File: config.mk
export PLATFORM = asap7
export DESIGN_NAME = bus_driver_arbiter_flat
export DESIGN_NICKNAME = d
export VERILOG_FILES = /design/src/rtl/bus_driver_arbiter_if.sv /design/src/rtl/bus_driver_arbiter.sv /design/src/flat_wrapper.sv
export SDC_FILE = /design/constraint.sdc
export NUM_CORES = 1
export LEC_CHECK = 0
export BUFFER_PORTS_ARGS = -buffer_cell BUFx2_ASAP7_75t_R
export CAP_MARGIN = 15
export CORE_AREA = 0.5 0.5 5.7 5.9
export CORNER = BC
export DETAILED_ROUTE_END_ITERATION = 6
export DIE_AREA = 0 0 6.2 6.4
export GPL_ROUTABILITY_DRIVEN = 1
export PLACE_DENSITY = 0.72
export SYNTH_ARGS = -nofsm -noshare
export SYNTH_HDL_FRONTEND = slang
export SYNTH_SLANG_ARGS = --single-unit
export TNS_END_PERCENT = 50
File: constraint.sdc
# times in ps, capacitances in fF
create_clock -name clk -period 180 [get_ports clk]
set_clock_uncertainty 10 [all_clocks]
set_input_delay 36 -clock clk [delete_from_list [all_inputs] [get_ports clk]]
set_output_delay 36 -clock clk [all_outputs]
set_load 5 [all_outputs]
File: src/rtl/bus_driver_arbiter_if.sv
// ============================================================================
// Module      : bus_driver_arbiter_if
// Description : Request/enable bundle between the bus requesters and the
//               round-robin bus driver arbiter.
//               master modport : arbiter side (drives drv_en/owner/busy/timeout)
//               slave modport  : requester side (drives req)
// Signals     : req     [NREQ-1:0]  level request per requester
//               drv_en  [NREQ-1:0]  one-hot-or-zero driver enables
//               owner   [OW-1:0]    index of current owner (valid while busy)
//               busy                any driver enabled
//               timeout             1-cycle pulse on forced release
// Revision    : 1.0 - initial release
// ============================================================================
`default_nettype none

interface bus_driver_arbiter_if #(
  parameter int NREQ = 4
) ();
  localparam int OW = $clog2(NREQ);

  logic [NREQ-1:0] req;
  logic [NREQ-1:0] drv_en;
  logic [OW-1:0]   owner;
  logic            busy;
  logic            timeout;

  modport master (
    input  req,
    output drv_en,
    output owner,
    output busy,
    output timeout
  );

  modport slave (
    output req,
    input  drv_en,
    input  owner,
    input  busy,
    input  timeout
  );
endinterface

`default_nettype wire

File: src/rtl/bus_driver_arbiter.sv
// ============================================================================
// Module      : bus_driver_arbiter
// Description : Round-robin arbiter for a shared tri-state data bus. Enables
//               at most one bus driver per cycle and inserts TURN_CYC idle
//               cycles between consecutive owners so drivers never overlap.
// Ports       : clk  - rising-edge clock
//               rst  - asynchronous reset, active-high
//               bus  - bus_driver_arbiter_if.master (req in; drv_en, owner,
//                      busy, timeout out; all outputs registered)
// Parameters  : NREQ     (2..8)   requesters / drivers
//               TURN_CYC (1..7)   idle cycles between owners
//               MAX_HOLD (2..255) owned cycles before forced release
// Options     : BUS_ARB_TIMEOUT_EN - when defined, an owner holding the bus
//               for MAX_HOLD cycles is forcibly released and timeout pulses.
//               When undefined, timeout is tied low and ownership is unbounded.
// Revision    : 1.0 - initial release
// ============================================================================
`default_nettype none

module bus_driver_arbiter #(
  parameter int NREQ     = 4,
  parameter int TURN_CYC = 1,
  parameter int MAX_HOLD = 16
) (
  input  logic                 clk,
  input  logic                 rst,
  bus_driver_arbiter_if.master bus
);

  localparam int OW = $clog2(NREQ);

  typedef enum logic [1:0] {
    IDLE = 2'd0,
    OWN  = 2'd1,
    TURN = 2'd2
  } state_t;

  state_t          state_q;
  logic [NREQ-1:0] drv_en_q;
  logic [OW-1:0]   owner_q;
  logic [OW-1:0]   last_q;
  logic            busy_q;
  logic [2:0]      turn_q;

  // Candidate index at distance 'off' past 'base', wrapping at NREQ
  // (NREQ need not be a power of two).
  function automatic logic [OW-1:0] wrap_idx(input logic [OW-1:0] base, input int off);
    int s;
    s = int'(base) + off;
    if (s >= NREQ) s = s - NREQ;
    return OW'(s);
  endfunction

  // Round-robin search starting just after the last owner. Iterating from
  // the farthest candidate down lets the nearest requester win.
  logic            grant_vld_d;
  logic [OW-1:0]   grant_idx_d;
  logic [NREQ-1:0] grant_oh_d;

  always_comb begin
    grant_vld_d = 1'b0;
    grant_idx_d = '0;
    for (int i = NREQ; i >= 1; i--) begin
      if (bus.req[wrap_idx(last_q, i)]) begin
        grant_vld_d = 1'b1;
        grant_idx_d = wrap_idx(last_q, i);
      end
    end
    grant_oh_d = {{(NREQ-1){1'b0}}, 1'b1} << grant_idx_d;
  end

`ifdef BUS_ARB_TIMEOUT_EN
  localparam logic [7:0] HOLD_LAST = 8'(MAX_HOLD - 1);
  logic [7:0] hold_q;
  logic       timeout_q;
`endif

  always_ff @(posedge clk or posedge rst) begin
    if (rst) begin
      state_q   <= IDLE;
      drv_en_q  <= '0;
      owner_q   <= '0;
      last_q    <= OW'(NREQ - 1);
      busy_q    <= 1'b0;
      turn_q    <= '0;
`ifdef BUS_ARB_TIMEOUT_EN
      hold_q    <= '0;
      timeout_q <= 1'b0;
`endif
    end else begin
`ifdef BUS_ARB_TIMEOUT_EN
      timeout_q <= 1'b0;
`endif
      case (state_q)
        IDLE: begin
          if (grant_vld_d) begin
            drv_en_q <= grant_oh_d;
            owner_q  <= grant_idx_d;
            last_q   <= grant_idx_d;
            busy_q   <= 1'b1;
            state_q  <= OWN;
`ifdef BUS_ARB_TIMEOUT_EN
            hold_q   <= '0;
`endif
          end
        end

        OWN: begin
          // Other requesters are ignored until the owner lets go.
          if (!bus.req[owner_q]) begin
            drv_en_q <= '0;
            busy_q   <= 1'b0;
            turn_q   <= 3'(TURN_CYC);
            state_q  <= TURN;
`ifdef BUS_ARB_TIMEOUT_EN
          end else if (hold_q == HOLD_LAST) begin
            // Forced release; last_q already names this owner, so it drops
            // to lowest priority exactly as in a voluntary release.
            drv_en_q  <= '0;
            busy_q    <= 1'b0;
            turn_q    <= 3'(TURN_CYC);
            timeout_q <= 1'b1;
            state_q   <= TURN;
          end else begin
            hold_q <= hold_q + 8'd1;
`endif
          end
        end

        TURN: begin
          // turn_q == 1 marks the edge closing the last idle cycle.
          if (turn_q == 3'd1) begin
            if (grant_vld_d) begin
              drv_en_q <= grant_oh_d;
              owner_q  <= grant_idx_d;
              last_q   <= grant_idx_d;
              busy_q   <= 1'b1;
              state_q  <= OWN;
`ifdef BUS_ARB_TIMEOUT_EN
              hold_q   <= '0;
`endif
            end else begin
              state_q <= IDLE;
            end
          end else begin
            turn_q <= turn_q - 3'd1;
          end
        end

        default: begin
          drv_en_q <= '0;
          busy_q   <= 1'b0;
          state_q  <= IDLE;
        end
      endcase
    end
  end

  assign bus.drv_en = drv_en_q;
  assign bus.owner  = owner_q;
  assign bus.busy   = busy_q;
`ifdef BUS_ARB_TIMEOUT_EN
  assign bus.timeout = timeout_q;
`else
  assign bus.timeout = 1'b0;
`endif

endmodule

`default_nettype wire

File: src/flat_wrapper.sv
// flat-port wrapper written by rule: the top's interface ports become plain ports
module bus_driver_arbiter_flat 
#(
  parameter int NREQ     = 4,
  parameter int TURN_CYC = 1,
  parameter int MAX_HOLD = 16
)
  (clk, rst, bus_req, bus_drv_en, bus_owner, bus_busy, bus_timeout);
  bus_driver_arbiter_if #(.NREQ(NREQ)) bus_i ();
  input  logic clk;
  input  logic rst;
  input wire logic [$bits(bus_i.req)-1:0] bus_req;
  output wire logic [$bits(bus_i.drv_en)-1:0] bus_drv_en;
  output wire logic [$bits(bus_i.owner)-1:0] bus_owner;
  output wire logic [$bits(bus_i.busy)-1:0] bus_busy;
  output wire logic [$bits(bus_i.timeout)-1:0] bus_timeout;
  assign bus_i.req = bus_req;
  assign bus_drv_en = bus_i.drv_en;
  assign bus_owner = bus_i.owner;
  assign bus_busy = bus_i.busy;
  assign bus_timeout = bus_i.timeout;
  bus_driver_arbiter #(.NREQ(NREQ), .TURN_CYC(TURN_CYC), .MAX_HOLD(MAX_HOLD)) u_core (.clk(clk), .rst(rst), .bus(bus_i));
endmodule
* Word-level counts from Yosys, hierarchy flattened
Index checks and enable logic that the tools add are counted.
Word-level totals: input port bits 6, memory bits (read-only) 0, output and inout port bits 8, RAM bits 0, word-level logic and storage cells 83, latch bits 0, memories 0, bits in registers 14
Cells by class: div/mod/pow operators 0, equality and inequality tests 7, shift-type cells 1, bitwise gates (word level) 0, reduce and logical (&&, ||, !) cells 7, add/subtract/negate cells 9, order comparisons 9, mux-type cells 44, multiply operators 0
Operator list (count):
- 2-to-1 mux 2 bit | 15
- less-than comparator 2 x 3 -> 1 bit, second input constant | 5
- 2-to-1 mux 1 bit | 13
- 2-to-1 mux 4 bit | 3
- case mux 4 bit (3 select lines) | 1
- binary-select mux 1 bit (select 2 bit) | 5
- greater-or-equal comparator 3 bit, second input constant | 3
- case mux 2 bit (2 select lines) | 2
- subtractor 2 x 1 -> 2 bit, second input constant | 4
- adder 2 x 2 -> 3 bit, second input constant | 2
- 2-to-1 mux 3 bit | 2
- case mux 2 bit (3 select lines) | 1
- case mux 3 bit (2 select lines) | 1
- AND reduction 3 bit | 2
- adder 2 x 3 -> 4 bit, second input constant | 1
- greater-or-equal comparator 4 x 3 -> 1 bit, second input constant | 1
- != test 2 x 1 -> 1 bit, second input constant | 2
- != test 2 bit, second input constant | 2
- AND reduction 2 bit | 2
- nonzero test 2 bit | 2
- << shifter 1 x 2 -> 4 bit, first input constant | 1
- adder 2 x 1 -> 3 bit, second input constant | 1
- == test 3 x 1 -> 1 bit, second input constant | 1
- case mux 1 bit (3 select lines) | 1
- other kinds (4) | 4

* Logic depth before layout (Yosys ltp)
Gate-level depths: netlist (run 1).
depth after elaboration 13, depth in mapped cells 6, mapped depth without buffers 5

* Worst setup path before layout (run 1)
Ideal clock, no wire load.
kind register -> register, from reg u_core.owner_q[0] (netlist: u_core.bus.owner[0]), to reg u_core.drv_en_q[2] (netlist: u_core.bus.drv_en[2]), setup slack -12.1 ps, path buffers 0, stages on the path, launching flop included 6, required time 155.3 ps, library setup time 14.7 ps, arrival 167.4 ps, cell sequence DFFASRHQNx1 -> INVx4 -> OA211x2 -> OR4x2 -> NAND2x2 -> AO21x2
Between the ends: word-level cells in the longest chain between the ends 4
Ends and longest elaborated chain:
- from (decl) | RTL line bus_driver_arbiter.sv:40 | logic [OW-1:0] owner_q;
- from (signal assigned) | RTL line bus_driver_arbiter.sv:98 | owner_q <= grant_idx_d;
- from (signal assigned) | RTL line bus_driver_arbiter.sv:135 | owner_q <= grant_idx_d;
- binary-select mux 1 bit (select 2 bit) | RTL line bus_driver_arbiter.sv:110 | if (!bus.req[owner_q]) begin
- 2-to-1 mux 1 bit (not written as such) | RTL line bus_driver_arbiter.sv:110
- != test 2 bit (no source line)
- AND reduction 2 bit (no source line)
- to (signal assigned) | RTL line bus_driver_arbiter.sv:97 | drv_en_q <= grant_oh_d;
- to (signal assigned) | RTL line bus_driver_arbiter.sv:134 | drv_en_q <= grant_oh_d;
- to (decl) | RTL line bus_driver_arbiter.sv:39 | logic [NREQ-1:0] drv_en_q;
Every way passes these cells. The select of a mux whose other input is x is not followed. A chain may end at the register's enable or synchronous reset.

* Final worst setup path (run 1)
from reg u_core.owner_q[1] (netlist: u_core.bus.owner[1]), to reg u_core.drv_en_q[3] (netlist: u_core.bus.drv_en[3])
The elaborated chain is that of the path after synthesis.

==> flow_metrics.tcl, run 1 <==
set metrics [dict create \
    status "finished, violations left" \
    slew_violations 0 \
    hold_path_class "primary input to asynchronous set/reset pin" \
    p_per_area_nw_per_um2 46100 \
    period_minus_slack_ps 181 \
    core-area_sq_um 26.3 \
    start_util_pct 47.8 \
    clock_path_buffers 2 \
    design_area_sq_um 16.9 \
    cpPeakStageDelay_ps 55 \
    relSlewSlack_pct 83.8 \
    crit_type "flop to flop" \
    finalSetupViolCount 3 \
    post-route-period-util_pct 101 \
    ant_nets 0 \
    crit_family "simple AND/OR/NAND/NOR gates" \
    finalPower_w 0.000781 \
    h-tree-depth 1 \
    synth_area_sq_um 12.6 \
    worstMarginPinSlew_ps 51.7 \
    critPathMaxFanout 5 \
    setup_slack_ps -1.46 \
    cp_num_buf_inv 0 \
    cts_tree "done" \
    wl_um 209 \
    fin_nets 146 \
    yosys_warnings 1 \
    viasPerCell 5.52 \
    io_pins 14 \
    final_cell_mix "BUFx3 (21), INVx1 (16), BUFx2 (15)" \
    wl_per_cell_um 1.18 \
    grtUsageTotal_pct 7.11 \
    cap_violations 0 \
    clk_pin_slew_ps 19 \
    areaGrowthSynthToFinish_pct 34.8 \
    crit_chain "NAND2x1 > OA211x2 > OR4x2 > NAND2x2 > AO21x2" \
    final_common_cell "BUFx3" \
    yosysSeqAreaShare_pct 42.2 \
    placed_area_sq_um 16.3 \
    critical-path-slowest-cell "DFFASRHQNx1" \
    netlist_instances 93 \
    syn-mean-instance-area_sq_um 0.135 \
    rsz0062_at_grt "yes" \
    wl_m2_um 82 \
    fillerInstances 163 \
    ys.flop_type "DFFASRHQNx1" \
    cp.required_ps 189 \
    drtIter0Drc 11 \
    grt_pass1_wl_um 350 \
    max_freq_mhz 5510 \
    ys_seq_elements 14 \
    grt_max_degree 13 \
    clock_sinks 14 \
    die_h_um 6.40 \
    dp_cells 170 \
    rows 19 \
    cp-start-kind "flop" \
    grt_pass1_vias 874 \
    layout-drive-gt1-share_pct 40.3 \
    m3_length_um 105 \
    ys_types 31 \
    dr_wl_m4_um 15 \
    dp_hpwl_um 173 \
    peakVddDrop_mv 18.1 \
    cp-end-kind "flop" \
    p_leak_nw 8.28 \
    dr.pass1.iters 2 \
    gp_congestion 0.483 \
    cp.arrival_ps 190 \
    grt.overflow.total 0 \
    portBuffers 12 \
    clk_latency_ps 31 \
    die-area_sq_um 39.7 \
    n_antenna_cell 0 \
    vias 977 \
    synth-async-reset-ratio_pct 100 \
    fin_hold_ws_ps 6.36 \
    root_buffer "BUFx2" \
    violations "negative setup slack" \
    die_width_um 6.20 \
    final-hold-violation-count 0 \
    stdcell_count 177 \
    numCtsBuffers 3 \
    drc 0 \
]
==> area by class of cell <==
| cell class | count | area, sq um | area share, % |
|---|---|---|---|
| multi-input cells | 54 | 5.86 | 34.6 |
| flip-flops and latches | 14 | 5.31 | 31.3 |
| repair buffers | 33 | 2.71 | 16.0 |
| well taps | 38 | 1.11 | 6.54 |
| inverters | 19 | 0.904 | 5.34 |
| tie cells | 15 | 0.656 | 3.87 |
| clock buffers | 4 | 0.394 | 2.32 |
==> per-stage QoR <==
step           setup slack [ps]  util, %  TNS [ps]
2_1_floorplan             -8.70        -     -21.7
3_3_place_gp             -0.179     61.8    -0.276
6_report                  -1.46     64.4     -3.25
3_5_place_dp             -0.743     61.8     -1.42
4_1_cts                  -0.830     63.9    -0.976
5_1_grt                   -4.20     64.4     -19.8
==> final timing paths <==
kind,startpoint,end,slack (ps),cells after the start
min in group clk,u_core.bus.busy$_DFFE_PP0P_,u_core.bus.busy$_DFFE_PP0P_,31,1
max reg2reg,u_core.bus.owner[1]$_DFFE_PP0P_,u_core.bus.drv_en[3]$_DFFE_PP0P_,-1,5
min reg2reg,u_core.bus.busy$_DFFE_PP0P_,u_core.bus.busy$_DFFE_PP0P_,31,1
min,rst,u_core.last_q[1]$_DFFE_PP1P_,6,3
max in group asynchronous,rst,u_core.bus.owner[1]$_DFFE_PP0P_,116,4
max,u_core.bus.owner[1]$_DFFE_PP0P_,u_core.bus.drv_en[3]$_DFFE_PP0P_,-1,5
==> per-layer routing <==
layer,vias to the layer above,track usage (%),share of wire [%]
M5,0,2.50,2.9
M1,391,-,-
M4,12,2.05,7.2
M7,-,0,0
M2,526,17.4,39
M6,0,0,0
M3,48,13.4,50
==> registers in the layout, summed over array words and instances, names as in the netlist <==
name,count
u_core.bus.busy,1
u_core.bus.drv_en,4
u_core.bus.owner,2
u_core.last_q,2
u_core.state_q,2
u_core.turn_q,3
==> synthesized netlist by cell type (2+ instances only) <==
cell type	count	area, sq um
OA211x2	6	0.700
OAI21x1	5	0.583
AND3x1	3	0.262
AOI21x1	3	0.350
AO21x2	2	0.204
OA21x2	2	0.204
AND2x2	2	0.175
NAND2x1	7	0.612
OR3x1	6	0.525
AOI221x1	2	0.408
INVx2	2	0.117
AOI22x1	2	0.292
INVx1	16	0.700
DFFASRHQNx1	14	5.31
AO21x1	4	0.350
AND4x1	2	0.204
==> worst min-delay path, delay by kind of cell <==
| family | cells | cell delay [ps] |
|---|---|---|
| buffers and inverters | 3 | 34 |
==> power by group <==
group | internal [W] | switching [W] | leakage (nW)
Clock | 0.0000473 | 0.0000379 | 0.283
Combinational | 0.000222 | 0.000254 | 6.42
Sequential | 0.000180 | 0.0000407 | 1.58
Total | 0.000449 | 0.000332 | 8.28
==> kinds of logic after synthesis <==
logic type | share of synthesized area (%)
AO/OA/AOI/OAI | 26.8
buffers and inverters | 10.6
AND/OR/NAND/NOR | 19.7
flip-flops | 42.2
other | 0.696
==> what timing repair did <==
action | 4_1_cts | 5_1_grt
endpoints found under the hold margin | 2 | 0
hold buffers | 1 | 0
setup buffers | 1 | 1
setup endpoints to repair | 6 | 9
pin swaps | 4 | 5
gates resized for setup | 0 | 2
No activity file was read; power rests on OpenSTA's default activity.
==> run 2: changes to the inputs <==
--- a/config.mk
+++ b/config.mk
@@ -7,12 +7,12 @@
 export LEC_CHECK = 0
 export BUFFER_PORTS_ARGS = -buffer_cell BUFx2_ASAP7_75t_R
 export CAP_MARGIN = 15
-export CORE_AREA = 0.5 0.5 5.7 5.9
+export CORE_AREA = 0.5 0.5 5.9 5.6
 export CORNER = BC
 export DETAILED_ROUTE_END_ITERATION = 6
-export DIE_AREA = 0 0 6.2 6.4
+export DIE_AREA = 0 0 6.4 6.1
 export GPL_ROUTABILITY_DRIVEN = 1
-export PLACE_DENSITY = 0.72
+export PLACE_DENSITY = 0.74
 export SYNTH_ARGS = -nofsm -noshare
 export SYNTH_HDL_FRONTEND = slang
 export SYNTH_SLANG_ARGS = --single-unit
==> flow_metrics.tcl, run 2 (synthesized netlist as in run 1, its figures left out) <==
set metrics [dict create \
    status "finished, violations left" \
    violations "negative setup slack" \
    design_area_sq_um 16.4 \
    dp_hpwl_um 176 \
    die_width_um 6.40 \
    worstMarginPinSlew_ps 43.9 \
    grt.overflow.total 0 \
    cpPeakStageDelay_ps 55 \
    wl_per_cell_um 1.27 \
    cts_tree "done" \
    fin_util_pct 63.3 \
    relSlewSlack_pct 86.3 \
    cp-start-kind "flop" \
    start_util_pct 48.4 \
    areaGrowthSynthToFinish_pct 30.9 \
    final_common_cell "BUFx3" \
    dp_cells 166 \
    clk_latency_ps 31 \
    viasPerCell 5.58 \
    layout-drive-gt1-share_pct 38.5 \
    crit_type "flop to flop" \
    final_cell_mix "BUFx3 (18), INVx1 (16), BUFx2 (15)" \
    p_per_area_nw_per_um2 45400 \
    io_pins 14 \
    rsz0062_at_grt "yes" \
    finalSetupViolCount 8 \
    clock_sinks 14 \
    setup_slack_ps -1.81 \
    fin_nets 143 \
    clk_pin_slew_ps 18 \
    period_minus_slack_ps 182 \
    root_buffer "BUFx2" \
    largest_register_ffs 4 \
    grt_max_degree 13 \
    grt_pass1_wl_um 380 \
    portBuffers 12 \
    die_h_um 6.10 \
    vias 955 \
    cp_num_buf_inv 1 \
    die-area_sq_um 39.0 \
    max_freq_mhz 5500 \
    wl_um 217 \
    critical-path-slowest-cell "DFFASRHQNx1" \
    ant_nets 0 \
    p_leak_nw 7.91 \
    grt_pass1_vias 912 \
    slew_violations 0 \
    rows 18 \
    core-area_sq_um 26.0 \
    clock_path_buffers 2 \
    cp.arrival_ps 189 \
    critPathMaxFanout 5 \
    cp.required_ps 187 \
    dr.pass1.iters 3 \
    placed_area_sq_um 16.0 \
    fin_hold_ws_ps 8.52 \
    gp_congestion 0.502 \
    n_antenna_cell 0 \
    grtUsageTotal_pct 7.67 \
    stdcell_count 171 \
    post-route-period-util_pct 101 \
    drtIter0Drc 5 \
    fillerInstances 147 \
    h-tree-depth 1 \
    cap_violations 0 \
    crit_family "flip-flops" \
    hold_path_class "primary input to asynchronous set/reset pin" \
    peakVddDrop_mv 18.8 \
    critPathMostFrequentCell "NAND2x1" \
    drc 0 \
    cp-end-kind "flop" \
    crit_chain "NAND2x1 > OA211x2 > OR4x2 > BUFx3 > NAND2x1" \
    numCtsBuffers 3 \
    final-hold-violation-count 0 \
]
==> run 2: report_power, final <==
group / switching, W / internal (W) / total, W
clock: 0.0000355 / 0.0000226 / 0.0000582
combinational: 0.000251 / 0.000214 / 0.000465
sequential: 0.0000429 / 0.000181 / 0.000223
total: 0.000330 / 0.000417 / 0.000747
==> run 2: routing by layer <==
| layer | GRT usage (%) | vias up | wire length, um |
|---|---|---|---|
| M1 | - | 384 | - |
| M2 | 16.9 | 521 | 87 |
| M3 | 16.4 | 40 | 108 |
| M4 | 2.24 | 10 | 16 |
| M5 | 1.87 | 0 | 4 |
| M6 | 0 | 0 | 0 |
| M7 | 0 | - | 0 |
==> run 2: metrics by stage <==
| stage | TNS, ps | setup slack, ps | power, W |
|---|---|---|---|
| final | -7.24 | -1.81 | 0.000747 |
| after global routing | -47.7 | -6.11 | 0.000774 |
| after CTS | -1.29 | -0.912 | 0.000748 |
| after detailed placement | -9.31 | -2.60 | 0.000684 |
| after global placement | -0.436 | -0.219 | 0.000680 |
| after floorplan | -21.7 | -8.70 | 0.000568 |
==> run 2: layout make-up <==
| class | instances | area (sq um) | area share, % |
|---|---|---|---|
| Tap cell | 36 | 1.05 | 6.38 |
| Timing Repair Buffer | 30 | 2.45 | 14.9 |
| Inverter | 19 | 0.904 | 5.50 |
| Tie cell | 15 | 0.656 | 3.99 |
| Sequential cell | 14 | 5.31 | 32.3 |
| Multi-Input combinational cell | 54 | 5.86 | 35.6 |
| Clock buffer | 3 | 0.219 | 1.33 |
==> run 2: path summary, 6_finish.rpt <==
kind / start / end / slack [ps] / depth (start not counted)
max: u_core.bus.owner[1]$_DFFE_PP0P_ / u_core.state_q[0]$_DFFE_PP0P_ / -2 / 5
min: rst / u_core.last_q[1]$_DFFE_PP1P_ / 9 / 3
max reg2reg: u_core.bus.owner[1]$_DFFE_PP0P_ / u_core.state_q[0]$_DFFE_PP0P_ / -2 / 5
min reg2reg: u_core.bus.busy$_DFFE_PP0P_ / u_core.bus.busy$_DFFE_PP0P_ / 30 / 1
max in group asynchronous: rst / u_core.bus.owner[0]$_DFFE_PP0P_ / 114 / 4
min in group clk: u_core.bus.busy$_DFFE_PP0P_ / u_core.bus.busy$_DFFE_PP0P_ / 30 / 1
==> run 2: timing repair <==
action                                  4_1_cts  5_1_grt
pin swaps                                     7        3
endpoints found under the setup margin        8       11
hold endpoints to repair                      2        0
setup buffers                                 1        0
hold buffers                                  1        0
resized for setup                             1        1
==> run 2: worst register-to-register path: stages (launching register included) <==
cell	delay (ps)
DFFASRHQNx1	55
NAND2x1	9
OA211x2	30
OR4x2	38
BUFx3	19
NAND2x1	7
